--- src/rtl/image_blit_controller.sv ---
// image_blit_controller: centred ROM->frame-buffer blit with x1/x2/x4 upscale.
// Optional clear pass before the copy is enabled by defining BLIT_CLEAR_EN.
module image_blit_controller #(
    parameter int IMG_W   = 160,
    parameter int IMG_H   = 120,
    parameter int FB_W    = 640,
    parameter int FB_H    = 480,
    parameter int DATA_W  = 8,
    parameter int ROM_AW  = 15,
    parameter int RAM_AW  = 19,
    parameter int ROM_LAT = 1
`ifdef BLIT_CLEAR_EN
   ,parameter logic [DATA_W-1:0] BG_COLOR = '0
`endif
) (
    input  logic              clk,
    input  logic              reset_n,
    input  logic              start,
    input  logic [1:0]        scale,
    output logic [ROM_AW-1:0] rom_addr,
    input  logic [DATA_W-1:0] rom_data,
    output logic [RAM_AW-1:0] ram_addr,
    output logic [DATA_W-1:0] ram_data,
    output logic              ram_wren,
    output logic              busy,
    output logic              done
);

    localparam logic [2:0] S_IDLE  = 3'd0;
    localparam logic [2:0] S_CLEAR = 3'd1;
    localparam logic [2:0] S_COPY  = 3'd2;
    localparam logic [2:0] S_DRAIN = 3'd3;
    localparam logic [2:0] S_DONE  = 3'd4;

    localparam int  FB_N = FB_W * FB_H;
    localparam bit  FIT1 = (2 * IMG_W <= FB_W) && (2 * IMG_H <= FB_H);
    localparam bit  FIT2 = (4 * IMG_W <= FB_W) && (4 * IMG_H <= FB_H);
    localparam int  MAX_SHIFT = FIT2 ? 2 : (FIT1 ? 1 : 0);

    localparam int OX0 = (FB_W - IMG_W) / 2;
    localparam int OY0 = (FB_H - IMG_H) / 2;
    localparam int OX1 = (FB_W - 2 * IMG_W) / 2;
    localparam int OY1 = (FB_H - 2 * IMG_H) / 2;
    localparam int OX2 = (FB_W - 4 * IMG_W) / 2;
    localparam int OY2 = (FB_H - 4 * IMG_H) / 2;

    if (IMG_W > FB_W || IMG_H > FB_H) begin : g_err_fit
        $error("image_blit_controller: image larger than frame buffer");
    end
    if ((64'd1 << ROM_AW) < 64'(IMG_W * IMG_H)) begin : g_err_rom
        $error("image_blit_controller: ROM_AW too small");
    end
    if ((64'd1 << RAM_AW) < 64'(FB_N)) begin : g_err_ram
        $error("image_blit_controller: RAM_AW too small");
    end
    if (ROM_LAT < 1 || ROM_LAT > 3) begin : g_err_lat
        $error("image_blit_controller: ROM_LAT must be 1..3");
    end

    logic [2:0]        state_q, state_d;
    logic [1:0]        shift_q, shift_d;
    logic [RAM_AW-1:0] dx_q, dx_d;
    logic [RAM_AW-1:0] dy_q, dy_d;
    logic [RAM_AW-1:0] ox_q, ox_d;
    logic [RAM_AW-1:0] oy_q, oy_d;
    logic [RAM_AW-1:0] xl_q, xl_d;
    logic [RAM_AW-1:0] yl_q, yl_d;
    logic [RAM_AW-1:0] apipe_q [ROM_LAT];
    logic [RAM_AW-1:0] apipe_d [ROM_LAT];
    logic [ROM_LAT-1:0] vpipe_q, vpipe_d;
    logic [ROM_LAT-1:0] lpipe_q, lpipe_d;
`ifdef BLIT_CLEAR_EN
    logic [RAM_AW-1:0] clr_q, clr_d;
`endif

    logic [1:0]        req_shift;
    logic [1:0]        new_shift;
    logic              vld_in;
    logic              last_in;
    logic [RAM_AW-1:0] dest;
    logic [ROM_AW-1:0] src;

    // Source pixel and destination address for the current raster position
    always_comb begin
        dest = (dy_q + oy_q) * RAM_AW'(FB_W) + (dx_q + ox_q);
        src  = ROM_AW'(dy_q >> shift_q) * ROM_AW'(IMG_W)
             + ROM_AW'(dx_q >> shift_q);
    end

    always_comb begin
        state_d   = state_q;
        shift_d   = shift_q;
        dx_d      = dx_q;
        dy_d      = dy_q;
        ox_d      = ox_q;
        oy_d      = oy_q;
        xl_d      = xl_q;
        yl_d      = yl_q;
`ifdef BLIT_CLEAR_EN
        clr_d     = clr_q;
`endif
        vld_in    = 1'b0;
        last_in   = 1'b0;
        req_shift = 2'd0;
        new_shift = 2'd0;

        case (scale)
            2'd1:    req_shift = 2'd1;
            2'd2:    req_shift = 2'd2;
            default: req_shift = 2'd0;
        endcase
        new_shift = (req_shift > 2'(MAX_SHIFT)) ? 2'(MAX_SHIFT) : req_shift;

        case (state_q)
            S_IDLE, S_DONE: begin
                if (start) begin
                    shift_d = new_shift;
                    dx_d    = '0;
                    dy_d    = '0;
                    case (new_shift)
                        2'd1: begin
                            ox_d = RAM_AW'(OX1);
                            oy_d = RAM_AW'(OY1);
                            xl_d = RAM_AW'(2 * IMG_W - 1);
                            yl_d = RAM_AW'(2 * IMG_H - 1);
                        end
                        2'd2: begin
                            ox_d = RAM_AW'(OX2);
                            oy_d = RAM_AW'(OY2);
                            xl_d = RAM_AW'(4 * IMG_W - 1);
                            yl_d = RAM_AW'(4 * IMG_H - 1);
                        end
                        default: begin
                            ox_d = RAM_AW'(OX0);
                            oy_d = RAM_AW'(OY0);
                            xl_d = RAM_AW'(IMG_W - 1);
                            yl_d = RAM_AW'(IMG_H - 1);
                        end
                    endcase
`ifdef BLIT_CLEAR_EN
                    clr_d   = '0;
                    state_d = S_CLEAR;
`else
                    state_d = S_COPY;
`endif
                end
            end
`ifdef BLIT_CLEAR_EN
            S_CLEAR: begin
                clr_d = clr_q + 1'b1;
                if (clr_q == RAM_AW'(FB_N - 1)) begin
                    state_d = S_COPY;
                end
            end
`endif
            S_COPY: begin
                vld_in = 1'b1;
                if (dx_q == xl_q) begin
                    dx_d = '0;
                    if (dy_q == yl_q) begin
                        last_in = 1'b1;
                        state_d = S_DRAIN;
                    end else begin
                        dy_d = dy_q + 1'b1;
                    end
                end else begin
                    dx_d = dx_q + 1'b1;
                end
            end
            S_DRAIN: begin
                if (lpipe_q[ROM_LAT-1]) begin
                    state_d = S_DONE;
                end
            end
            default: state_d = S_IDLE;
        endcase
    end

    // Destination address travels alongside the ROM read
    always_comb begin
        apipe_d[0] = dest;
        vpipe_d[0] = vld_in;
        lpipe_d[0] = last_in;
        for (int i = 1; i < ROM_LAT; i++) begin
            apipe_d[i] = apipe_q[i-1];
            vpipe_d[i] = vpipe_q[i-1];
            lpipe_d[i] = lpipe_q[i-1];
        end
    end

    always_ff @(posedge clk) begin
        if (!reset_n) begin
            state_q <= S_IDLE;
            shift_q <= '0;
            dx_q    <= '0;
            dy_q    <= '0;
            ox_q    <= '0;
            oy_q    <= '0;
            xl_q    <= '0;
            yl_q    <= '0;
            vpipe_q <= '0;
            lpipe_q <= '0;
            for (int i = 0; i < ROM_LAT; i++) begin
                apipe_q[i] <= '0;
            end
`ifdef BLIT_CLEAR_EN
            clr_q   <= '0;
`endif
        end else begin
            state_q <= state_d;
            shift_q <= shift_d;
            dx_q    <= dx_d;
            dy_q    <= dy_d;
            ox_q    <= ox_d;
            oy_q    <= oy_d;
            xl_q    <= xl_d;
            yl_q    <= yl_d;
            vpipe_q <= vpipe_d;
            lpipe_q <= lpipe_d;
            for (int i = 0; i < ROM_LAT; i++) begin
                apipe_q[i] <= apipe_d[i];
            end
`ifdef BLIT_CLEAR_EN
            clr_q   <= clr_d;
`endif
        end
    end

    always_comb begin
        rom_addr = (state_q == S_COPY) ? src : '0;
        ram_wren = vpipe_q[ROM_LAT-1];
        ram_addr = vpipe_q[ROM_LAT-1] ? apipe_q[ROM_LAT-1] : '0;
        ram_data = vpipe_q[ROM_LAT-1] ? rom_data : '0;
`ifdef BLIT_CLEAR_EN
        if (state_q == S_CLEAR) begin
            ram_wren = 1'b1;
            ram_addr = clr_q;
            ram_data = BG_COLOR;
        end
`endif
        // busy drops in the cycle the final pixel is on the bus
        busy = (state_q == S_CLEAR) || (state_q == S_COPY)
            || ((state_q == S_DRAIN) && !lpipe_q[ROM_LAT-1]);
        done = (state_q == S_DONE);
    end

endmodule

--- config.mk ---
export PLATFORM = ihp-sg13g2
export DESIGN_NAME = image_blit_controller
export DESIGN_NICKNAME = d
export VERILOG_FILES = /design/src/rtl/image_blit_controller.sv
export SDC_FILE = /design/constraint.sdc
export NUM_CORES = 1
export LEC_CHECK = 0
export ABC_AREA = 1
export BUFFER_PORTS_ARGS = -buffer_cell sg13g2_buf_1
export CORE_MARGIN = 20
export CORE_UTILIZATION = 55
export DETAILED_ROUTE_END_ITERATION = 12
export GPL_TIMING_DRIVEN = 0
export PLACE_DENSITY = 0.75
export SYNTH_ARGS = -nofsm -noshare
export SYNTH_HDL_FRONTEND = slang
export SYNTH_SLANG_ARGS = --single-unit
--- constraint.sdc ---
create_clock -name clk -period 2.6 [get_ports clk]
set_input_delay 0.13 -clock clk [delete_from_list [all_inputs] [get_ports clk]]
set_output_delay 0.13 -clock clk [all_outputs]
set_load 0.05 [all_outputs]
==> impl_metrics.csv, run 1 <==
group,metric,value,unit
outcome,run_status,"finished, violations left",
outcome,violations,"max-fanout violations, negative setup slack",
timing,finalSetupTns,-632,ps
clocking,path_clk_slew,30,ps
floorplanning,initial_core_util,0.567,
detailed_routing,vias,6987,
timing,tightest_slew,272,ps
clocking,clock_latency,290,ps
layout,drive_gt1_frac,0.142,
synthesis,synth.avg_cell_area,11.6,um^2
layout,fillers,1046,
synthesis,synth_common_cells,"230 x nand2_1, 131 x inv_1, 69 x dfrbpq_1, 69 x o21ai_1, 68 x nor2_1",
place,hpwl,19.9,mm
synthesis,yosysUniqueCellTypes,34,
detailed_routing,wl_per_cell,21.4,um
layout,design_area,14300,um^2
synthesis,netlist_instances,975,
pwr,ir_worst_vdd,9760,uV
detailed_routing,ant_nets,0,
synthesis,yosysSeqAreaShare,0.298,
worst_setup_path,crit_path_start_kind,"flip-flop",
detailed_routing,drc,0,
detailed_routing,firstDrtPassIters,5,
grt,overflow,0,
worst_setup_path,cp.arrival,2730,ps
pwr,leakage,0.441,uW
clocking,cts_buffers,17,
grt,grt_pass1_wl,40.1,mm
timing,fin_crit,2860,ps
pwr,powerDensity,358,nW/um^2
timing,finalCritPeriodShare,1.10,
timing,finalSetupViolations,4,
floorplanning,fp.dieArea,33700,um^2
timing,rsz0062_at_grt,"yes",
synthesis,synth_top_area_frac,0.298,
clocking,cts_buffer_depth,2,
floorplanning,row_count,37,
clocking,holdBufCountCts,0,
grt,track_usage,0.104,
layout,area_growth,25.7,%
floorplanning,taps,0,
clocking,clk_root_buffer_cell,"buf_8",
synthesis,syn-cell-area,11300,um^2
hold_path,hold_path_class,"input pin to flip-flop",
clocking,cts_tree,"built",
worst_setup_path,max_stage_delay,190,ps
clocking,h-tree-depth,4,
detailed_routing,via_per_inst,5.66,
timing,clock.fmax,350,MHz
floorplanning,top_level_ports,58,
timing,finalHoldViolCount,0,
floorplanning,die_h,184,um
timing,report.final.slew_viol_count,0,
grt,grt_max_degree,17,
job,drv_cap,0,
layout,antenna_cells,0,
synthesis,yosys_register_bits,69,
detailed_routing,drtIter0Drc,522,
timing,worst_slack,-261,ps
synthesis,synth-main-ff-cell,"dfrbpq_1",
worst_setup_path,worstPathCellList,"buf_8, buf_16, buf_16, buf_1, a21oi_1, a22oi_1, buf_1, inv_2, nor2_2, inv_1, xnor2_1, a21o_2, a21o_1, xnor2_1, xor2_1, nand2_2, o21ai_1, nand2_2, nand2_2, nand2_2, nand2_2, o21ai_1, a21oi_2, buf_8",
synthesis,synthMostInstantiatedCell,"nand2_1",
place,place.gp.congestion,0.511,
worst_setup_path,endpoint_kind,"output port",
timing,drv_fanout,1,
floorplanning,die_w,184,um
worst_setup_path,cp.required,2470,ps
synthesis,synthTopCellsByArea,"dfrbpq_1 30%, nand2_1 15%, inv_1 6.3%",
floorplanning,core_area,20000,um^2
worst_setup_path,cp_slowest_cell,"dfrbpq_1",
place,portBuffers,56,
clocking,numClockSinks,69,
grt,antenna_found_initial,0,
synthesis,synth_top_area_cell,"dfrbpq_1",
worst_setup_path,worstPathMaxFanout,7,
grt,grt_pass1_vias,6367,
layout,layout.nets,1238,
place,place_area,12400,um^2
timing,relSlewSlack,0.891,
synthesis,ys_warn_count,1,
worst_setup_path,critical_path.most_common_cell,"nand2_2",
detailed_routing,finalWirelength,26.4,mm
worst_setup_path,criticalPathCategory,"flip-flop to output port",
timing,fin_worst_skew,4.28,ps
==> metal layers <==
layer / vias up / track usage / routed length, um
Metal5: - / 0 / 56
Metal4: 7 / 0.00456 / 2170
Metal3: 331 / 0.164 / 11600
Metal2: 3081 / 0.257 / 12600
Metal1: 3568 / - / -
==> worst max-delay path: cells and delay by family, from the launching register on <==
family                 cells  cell delay, ps
AO/OA/AOI/OAI              7             800
XOR/XNOR                   3             430
buffers and inverters      8             640
flip-flops                 1             190
AND/OR/NAND/NOR            6             370
==> stage by stage <==
| stage | hold WS (ps) | util | std cells | setup WS, ps | total power (uW) |
|---|---|---|---|---|---|
| final | 74.0 | 0.713 | 1234 | -261 | 5110 |
| after global routing | 57.9 | 0.713 | 1234 | -418 | 5350 |
| after CTS | 54.4 | 0.695 | 1207 | -189 | 4990 |
| after detailed placement | 292 | 0.622 | 1127 | -622 | 3370 |
| after global placement | 288 | 0.612 | 1099 | 117 | 3280 |
| after floorplan | 263 | - | 1043 | 260 | 2950 |
==> power by group <==
part           switching, uW  internal, uW
Clock                    403           932
Combinational           1300           846
Sequential              35.1          1590
==> placed cells by master, fill, tap and decap left out, drive strengths merged <==
| cell | Yosys | layout |
|---|---|---|
| xnor2 | 28 | 28 |
| nand2b | 17 | 17 |
| and3 | 2 | 2 |
| a21o | 5 | 5 |
| and2 | 8 | 8 |
| nand3b | 4 | 4 |
| nand3 | 60 | 60 |
| nand2 | 277 | 277 |
| a22oi | 17 | 17 |
| inv | 147 | 158 |
| nor4 | 4 | 4 |
| or2 | 1 | 1 |
| mux2 | 2 | 2 |
| a21oi | 53 | 53 |
| o21ai | 69 | 69 |
| nand4 | 5 | 5 |
| buf | 48 | 228 |
| a221oi | 8 | 8 |
| xor2 | 28 | 28 |
| nor2 | 81 | 81 |
| nor3 | 23 | 23 |
| dfrbpq | 69 | 69 |
| tiehi | 1 | 69 |
| nor2b | 18 | 18 |
==> repair_timing <==
item                                    4_1_cts  5_1_grt
cloned                                        0        0
resized for setup                            39       35
endpoints found under the setup margin       14       13
setup buffers                                52       40
pin swaps                                    21       40
==> path summary, 6_finish.rpt <==
kind / endpoint / from / slack (ps) / cells past startpoint
max: rom_addr[14] / xl_q[8] / -260 / 24
min: state_q[1] / start / 70 / 3
max reg2reg: dy_q[14] / xl_q[8] / 130 / 25
min reg2reg: apipe_q[0][3] / dx_q[3] / 300 / 2
==> registers in the layout, summed over array words and instances (netlist names) <==
signal / flops
dy_q: 19
ram_wren: 1
apipe_q: 19
lpipe_q: 1
shift_q: 1
state_q: 3
yl_q: 2
dx_q: 19
xl_q: 4
==> logic make-up after synthesis <==
family	after synthesis	synth area share
other	1	0.000640
AO/OA/AOI/OAI	152	0.132
flip-flops	69	0.298
multiplexers	2	0.00320
AND/OR/NAND/NOR	500	0.367
XOR/XNOR	56	0.0717
buffers and inverters	195	0.127
==> area by class of cell <==
class | count | area (um^2) | area share
buffer | 48 | 679 | 0.0476
tie | 69 | 501 | 0.0351
clock inverter | 11 | 59.9 | 0.00420
multi-input combinational | 710 | 6600 | 0.463
clock buffer | 17 | 749 | 0.0526
sequential | 69 | 3380 | 0.237
timing repair buffer | 163 | 1450 | 0.102
inverter | 147 | 835 | 0.0585
Power figures use the tool's default switching activity.
==> run 2: changes to the inputs <==
- ABC_AREA: 1 -> not set
- PLACE_DENSITY: 0.75 -> 0.74
==> run 2 against run 1 <==
  * Non-clock buffer count grew 131
  * Via count increased by 25%
  * Sequential cell count unchanged
  * Critical path type unchanged
  * The flow still finishes with violations (max-fanout violations, negative setup slack)
  * Area after synthesis is 23% higher
  * Critical endpoint unchanged
  * Cell count rose by 14%
  * Global-route usage increased by 1.4 points
  * Clock power about the same
  * Maximum frequency fell by 7.8%
  * First-iteration DRC count increased by 26%
  * Largest power group is now registers
  * Combinational power down 76%
==> impl_metrics.csv, run 2 <==
group,metric,value,unit
outcome,violations,"max-fanout violations, negative setup slack",
synthesis,yosys_register_bits,69,
timing,fin_hold_ws,112,ps
floorplanning,row_count,41,
pwr,ir_worst_vdd,15700,uV
layout,final_cell_mix,"244 x buf_1, 119 x nor2_1, 87 x xnor2_1, 82 x o21ai_1, 77 x nand2_1",
synthesis,yosysSeqAreaShare,0.242,
place,hpwl,26.7,mm
floorplanning,initial_core_util,0.568,
worst_setup_path,worst-path-buf-inv,9,
worst_setup_path,worstPathCellList,"buf_8, buf_8, buf_4, mux4_1, buf_4, buf_2, a21oi_1, nor3_1, a221oi_1, buf_2, a21oi_2, o21ai_1, a21o_1, a22oi_1, buf_2, nor2_2, buf_1, and2_1, nor4_2, nand4_1, mux2_1, buf_8",
layout,antenna_cells,0,
timing,report.final.slew_viol_count,0,
place,portBuffers,56,
detailed_routing,via_per_inst,6.22,
layout,area_growth,26.2,%
synthesis,synth.avg_cell_area,13.1,um^2
synthesis,synth-main-ff-cell,"dfrbpq_1",
pwr,leakage,0.537,uW
detailed_routing,vias,8745,
place,place.gp.congestion,0.514,
worst_setup_path,cp.required,2470,ps
worst_setup_path,max_stage_delay,210,ps
synthesis,yosysUniqueCellTypes,39,
layout,drive_gt1_frac,0.115,
detailed_routing,drc,0,
clocking,clk_root_buffer_cell,"buf_8",
timing,finalSetupViolations,7,
grt,antenna_found_initial,0,
timing,relSlewSlack,0.835,
detailed_routing,ant_nets,0,
floorplanning,die_w,200,um
timing,drv_fanout,1,
clocking,path_clk_slew,30,ps
worst_setup_path,endpoint_kind,"output port",
floorplanning,die_h,200,um
job,drv_cap,0,
pwr,powerDensity,190,nW/um^2
worst_setup_path,cp_slowest_cell,"mux4_1",
worst_setup_path,crit_family,"buffers and inverters",
grt,overflow,0,
grt,track_usage,0.117,
worst_setup_path,criticalPathCategory,"flip-flop to output port",
timing,finalHoldViolCount,0,
synthesis,ys_warn_count,1,
worst_setup_path,cp.arrival,2970,ps
clocking,h-tree-depth,4,
detailed_routing,finalWirelength,35.9,mm
synthesis,netlist_instances,1071,
pwr,p_total,3350,uW
hold_path,hold_path_class,"input pin to flip-flop",
synthesis,synth_top_area_cell,"dfrbpq_1",
synthesis,synth_top_area_frac,0.242,
layout,fillers,1262,
clocking,clock_latency,310,ps
synthesis,syn-cell-area,14000,um^2
floorplanning,taps,0,
floorplanning,top_level_ports,58,
detailed_routing,firstDrtPassIters,4,
clocking,numClockSinks,69,
floorplanning,core_area,24600,um^2
layout,final_common_cell,"buf_1",
worst_setup_path,worstPathMaxFanout,8,
synthesis,synth_common_cells,"123 x nor2_1, 87 x xnor2_1, 82 x nand2_1, 82 x o21ai_1, 78 x a21oi_1",
detailed_routing,drtIter0Drc,659,
grt,grt_max_degree,17,
grt,grt_pass1_vias,8163,
clocking,cts_buffer_depth,2,
timing,fin_worst_skew,11.7,ps
timing,clock.fmax,322,MHz
timing,rsz0062_at_grt,"yes",
timing,fin_crit,3100,ps
worst_setup_path,crit_path_start_kind,"flip-flop",
clocking,cts_buffers,17,
grt,grt_pass1_wl,53.8,mm
timing,finalCritPeriodShare,1.19,
layout,reg_top3,"apipe_q (19), dx_q (19), dy_q (19)",
synthesis,synthTopCellsByArea,"dfrbpq_1 24%, xnor2_1 9.0%, nor2_1 6.4%",
clocking,cts_tree,"built",
timing,worst_slack,-502,ps
detailed_routing,wl_per_cell,25.6,um
outcome,run_status,"finished, violations left",
layout,layout.nets,1410,
synthesis,synthMostInstantiatedCell,"nor2_1",
timing,tightest_slew,413,ps
floorplanning,fp.dieArea,39800,um^2
run 2: where the power goes:
part	internal, uW	switching (uW)	total (uW)
clock network	933	410	1340
logic	213	306	519
registers	1470	11.5	1490
total	2620	727	3350
run 2: logic make-up (layout without fill, tap and decap cells):
| family | after synthesis | after routing | share of synthesized area |
|---|---|---|---|
| mux | 34 | 34 | 0.0740 |
| compound gates | 228 | 228 | 0.166 |
| flops | 69 | 69 | 0.242 |
| buf+inv | 146 | 413 | 0.0952 |
| xor+xnor | 113 | 113 | 0.117 |
| other cells | 1 | 69 | 0.000519 |
| simple gates | 480 | 480 | 0.306 |
run 2: layout make-up:
class	instances	area, um^2	area share
clock inverter	11	59.9	0.00339
tie	69	501	0.0284
buffer	101	1110	0.0630
multi-input combinational	855	9420	0.534
timing repair buffer	241	2190	0.124
sequential	69	3380	0.192
inverter	43	234	0.0133
clock buffer	17	749	0.0424
run 2: worst paths after layout:
check	slack [ps]	endpoint	cells past startpoint	start
worst max-delay path	-500	rom_addr[14]	22	dy_q[3]
worst min-delay path	110	yl_q[5]	3	scale[0]
worst max register to register	-270	apipe_q[0][13]	26	xl_q[8]
worst min register to register	310	state_q[2]	2	state_q[2]
run 2: metal layers:
metal   part of all wire  wire length [um]  global-route usage  up-vias
Metal3              0.42             15200               0.186      429
Metal4             0.080              2870             0.00810       15
Metal5            0.0027                98                   0        -
Metal1                 -                 -                   -     4345
Metal2              0.49             17700               0.288     3956
run 2: metrics by stage:
step                      utilization  instance area [um^2]  cells  TNS, ps  setup WS, ps
after floorplan                     -                 14500   1139        0           220
after global placement          0.605                 14900   1195     -441          -182
after detailed placement        0.625                 15400   1263   -27280         -1550
after CTS                       0.703                 17300   1370     -738          -317
after global routing            0.717                 17700   1406    -3040          -702
final                           0.717                 17700   1406    -1760          -502
run 2: worst register-to-register path, stage by stage (launching register included):
cell	delay, ps
dfrbpq_2	220
buf_16	100
buf_16	70
buf_16	70
buf_2	100
xnor2_1	160
and2_1	120
a221oi_1	170
buf_2	130
buf_4	120
xnor2_1	100
xnor2_1	180
buf_2	140
buf_1	70
buf_1	70
buf_1	70
buf_1	70
buf_1	80
buf_1	80
buf_1	70
buf_1	60
buf_1	70
buf_1	60
buf_1	60
buf_1	80
xor2_1	150
nor2_1	50
run 2: timing repair:
item | in CTS | in global routing
pin swaps | 50 | 38
setup buffers | 81 | 38
resized for setup | 99 | 19
hold buffers | 0 | 0
endpoints found under the hold margin | 0 | 0
endpoints found under the setup margin | 46 | 17
gates cloned | 0 | 0
==> run 3: changes to the inputs <==
- CORE_MARGIN: 20 -> not set
- SLEW_MARGIN: not set -> 20
==> run 3 against run 2 <==
  * The flow still finishes with violations (max-fanout violations, negative setup slack)
  * Die area is 4.9% lower
  * Largest cell class unchanged
  * Routed wire length decreased by 1.2%
  * First-iteration DRC count grew 18%
  * Sequential power barely moved
  * Clock-buffer cell count stayed put
  * Non-clock buffer count stayed put
  * Highest routed layer unchanged
  * Critical path type unchanged
  * Critical endpoint unchanged
  * Sequential cell count stayed put
==> impl_metrics.csv, run 3 (synthesized netlist as in run 2, its figures left out) <==
group,metric,value,unit
clocking,path_clk_slew,30,ps
timing,drv_fanout,1,
clocking,cts_buffers,17,
detailed_routing,ant_nets,0,
worst_setup_path,cp.required,2470,ps
pwr,ir_worst_vdd,7290,uV
floorplanning,top_level_ports,58,
place,hpwl,26.4,mm
timing,finalHoldViolCount,0,
pwr,powerDensity,187,nW/um^2
timing,fin_crit,2980,ps
layout,layout.nets,1410,
timing,report.final.slew_viol_count,0,
floorplanning,fp.dieArea,37800,um^2
timing,finalSetupViolations,7,
grt,grt_max_degree,17,
timing,rsz0062_at_grt,"yes",
pwr,pwr-share-clk,0.398,
hold_path,worstHoldStart,"scale[0]",
floorplanning,die_w,195,um
worst_setup_path,cp.arrival,2850,ps
floorplanning,taps,0,
clocking,cts_tree,"built",
detailed_routing,wl_per_cell,25.2,um
clocking,holdBufCountCts,0,
layout,area_growth,27.0,%
detailed_routing,drtIter0Drc,777,
place,portBuffers,56,
timing,tightest_slew,402,ps
detailed_routing,vias,8741,
pwr,switching_share,0.214,
layout,final_cell_mix,"236 x buf_1, 115 x nor2_1, 87 x xnor2_1, 82 x o21ai_1, 73 x nand2_1",
worst_setup_path,endpoint_kind,"output port",
timing,clock.fmax,336,MHz
detailed_routing,via_per_inst,6.22,
clocking,clk_root_buffer_cell,"buf_8",
timing,relSlewSlack,0.840,
layout,finish.utilization,0.722,
floorplanning,row_count,41,
pwr,p_int,2620,uW
grt,grt_pass1_vias,8242,
grt,grt_pass1_wl,54.3,mm
pwr,pwr-share-seq,0.447,
worst_setup_path,r2r_end,"apipe_q[0][18]",
job,drv_cap,0,
pwr,p_total,3330,uW
clocking,clock_latency,300,ps
worst_setup_path,worstPathMaxFanout,8,
timing,finalCritPeriodShare,1.14,
grt,antenna_found_initial,0,
hold_path,min_path_cells,4,
grt,overflow,0,
timing,finalSetupTns,-1090,ps
detailed_routing,drc,0,
detailed_routing,finalWirelength,35.5,mm
grt,track_usage,0.122,
worst_setup_path,r2r_setup_slack,-200,ps
layout,final_common_cell,"buf_1",
floorplanning,core_area,24600,um^2
hold_path,hold_path_class,"input pin to flip-flop",
clocking,cts_buffer_depth,2,
pwr,power.switching,711,uW
worst_setup_path,criticalPathCategory,"flip-flop to output port",
layout,drive_gt1_frac,0.137,
worst_setup_path,cp_slowest_cell,"mux4_1",
worst_setup_path,max_stage_delay,210,ps
hold_path,holdPathEnd,"shift_q[1]",
detailed_routing,firstDrtPassIters,5,
floorplanning,die_h,195,um
outcome,violations,"max-fanout violations, negative setup slack",
clocking,h-tree-depth,4,
worst_setup_path,r2r_start,"xl_q[8]",
floorplanning,initial_core_util,0.568,
worst_setup_path,crit_path_start_kind,"flip-flop",
timing,fin_hold_ws,92.6,ps
layout,antenna_cells,0,
pwr,pwr-share-comb,0.156,
worst_setup_path,reg2reg_depth,19,
place,place.gp.congestion,0.509,
layout,reg_top3,"apipe_q (19), dx_q (19), dy_q (19)",
clocking,numClockSinks,69,
timing,fin_worst_skew,5.44,ps
pwr,leakage,0.533,uW
timing,worst_slack,-377,ps
worst_setup_path,worstPathCellList,"buf_8, buf_8, buf_4, mux4_1, buf_4, buf_4, inv_1, a21oi_2, buf_1, a221oi_1, buf_2, and3_1, a21oi_2, nand3_1, a22oi_1, buf_2, nor2_2, and2_1, nor4_2, nand4_1, mux2_1, buf_8",
outcome,run_status,"finished, violations left",
[run 3: area by class of cell]
cell class	count	area, um^2
Inverter	43	238
Timing Repair Buffer	242	2230
Multi-Input combinational cell	855	9510
Clock inverter	11	59.9
Sequential cell	69	3390
Fill cell	1229	6850
Tie cell	69	501
Clock buffer	17	749
Buffer	100	1100
[run 3: timing repair]
| item | CTS | global route |
|---|---|---|
| gates resized for setup | 102 | 46 |
| endpoints found under the setup margin | 47 | 15 |
| setup buffers | 94 | 38 |
| pin swaps | 50 | 48 |
| gates cloned | 0 | 0 |
[run 3: how the worst max path moves through the flow]
stage | startpoint | to | cells after the start
after floorplan | xl_q[8] | rom_addr[14] | 16
after global placement | xl_q[8] | apipe_q[0][18] | 15
after detailed placement | xl_q[8] | rom_addr[14] | 22
after CTS | xl_q[8] | rom_addr[14] | 20
after global routing | dy_q[3] | rom_addr[14] | 23
final | dy_q[3] | rom_addr[14] | 22
[run 3: power by group through the flow]
| stage | sequential (uW) | clock, uW | combinational (uW) |
|---|---|---|---|
| global route | 1490 | 1390 | 561 |
| floorplan | 1500 | 0 | 323 |
| CTS | 1490 | 1340 | 497 |
| detailed placement | 1500 | 0 | 444 |
| finish | 1490 | 1330 | 518 |
| global placement | 1500 | 0 | 416 |
[run 3: critical path: cells and delay by family (launching register included)]
kind,cells,cell delay (ps)
muxes,2,400
AOI/OAI and AO/OA,4,320
buffers and inverters,10,990
and+or+nand+nor,6,640
DFF,1,190
[run 3: per-layer routing]
layer,share of wire,GRT usage,vias up,wire (um)
Metal1,-,-,4350,-
Metal2,0.49,0.301,3956,17500
Metal3,0.43,0.191,420,15100
Metal4,0.078,0.00799,15,2770
Metal5,0.0020,0,-,70
[run 3: per-stage QoR]
| stage | setup slack (ps) | cells | area, um^2 |
|---|---|---|---|
| 6_report | -377 | 1406 | 17800 |
| 5_1_grt | -571 | 1406 | 17800 |
| 4_1_cts | -318 | 1382 | 17400 |
| 3_5_place_dp | -1540 | 1263 | 15400 |
| 3_3_place_gp | -171 | 1195 | 14900 |
| 2_1_floorplan | 220 | 1139 | 14500 |
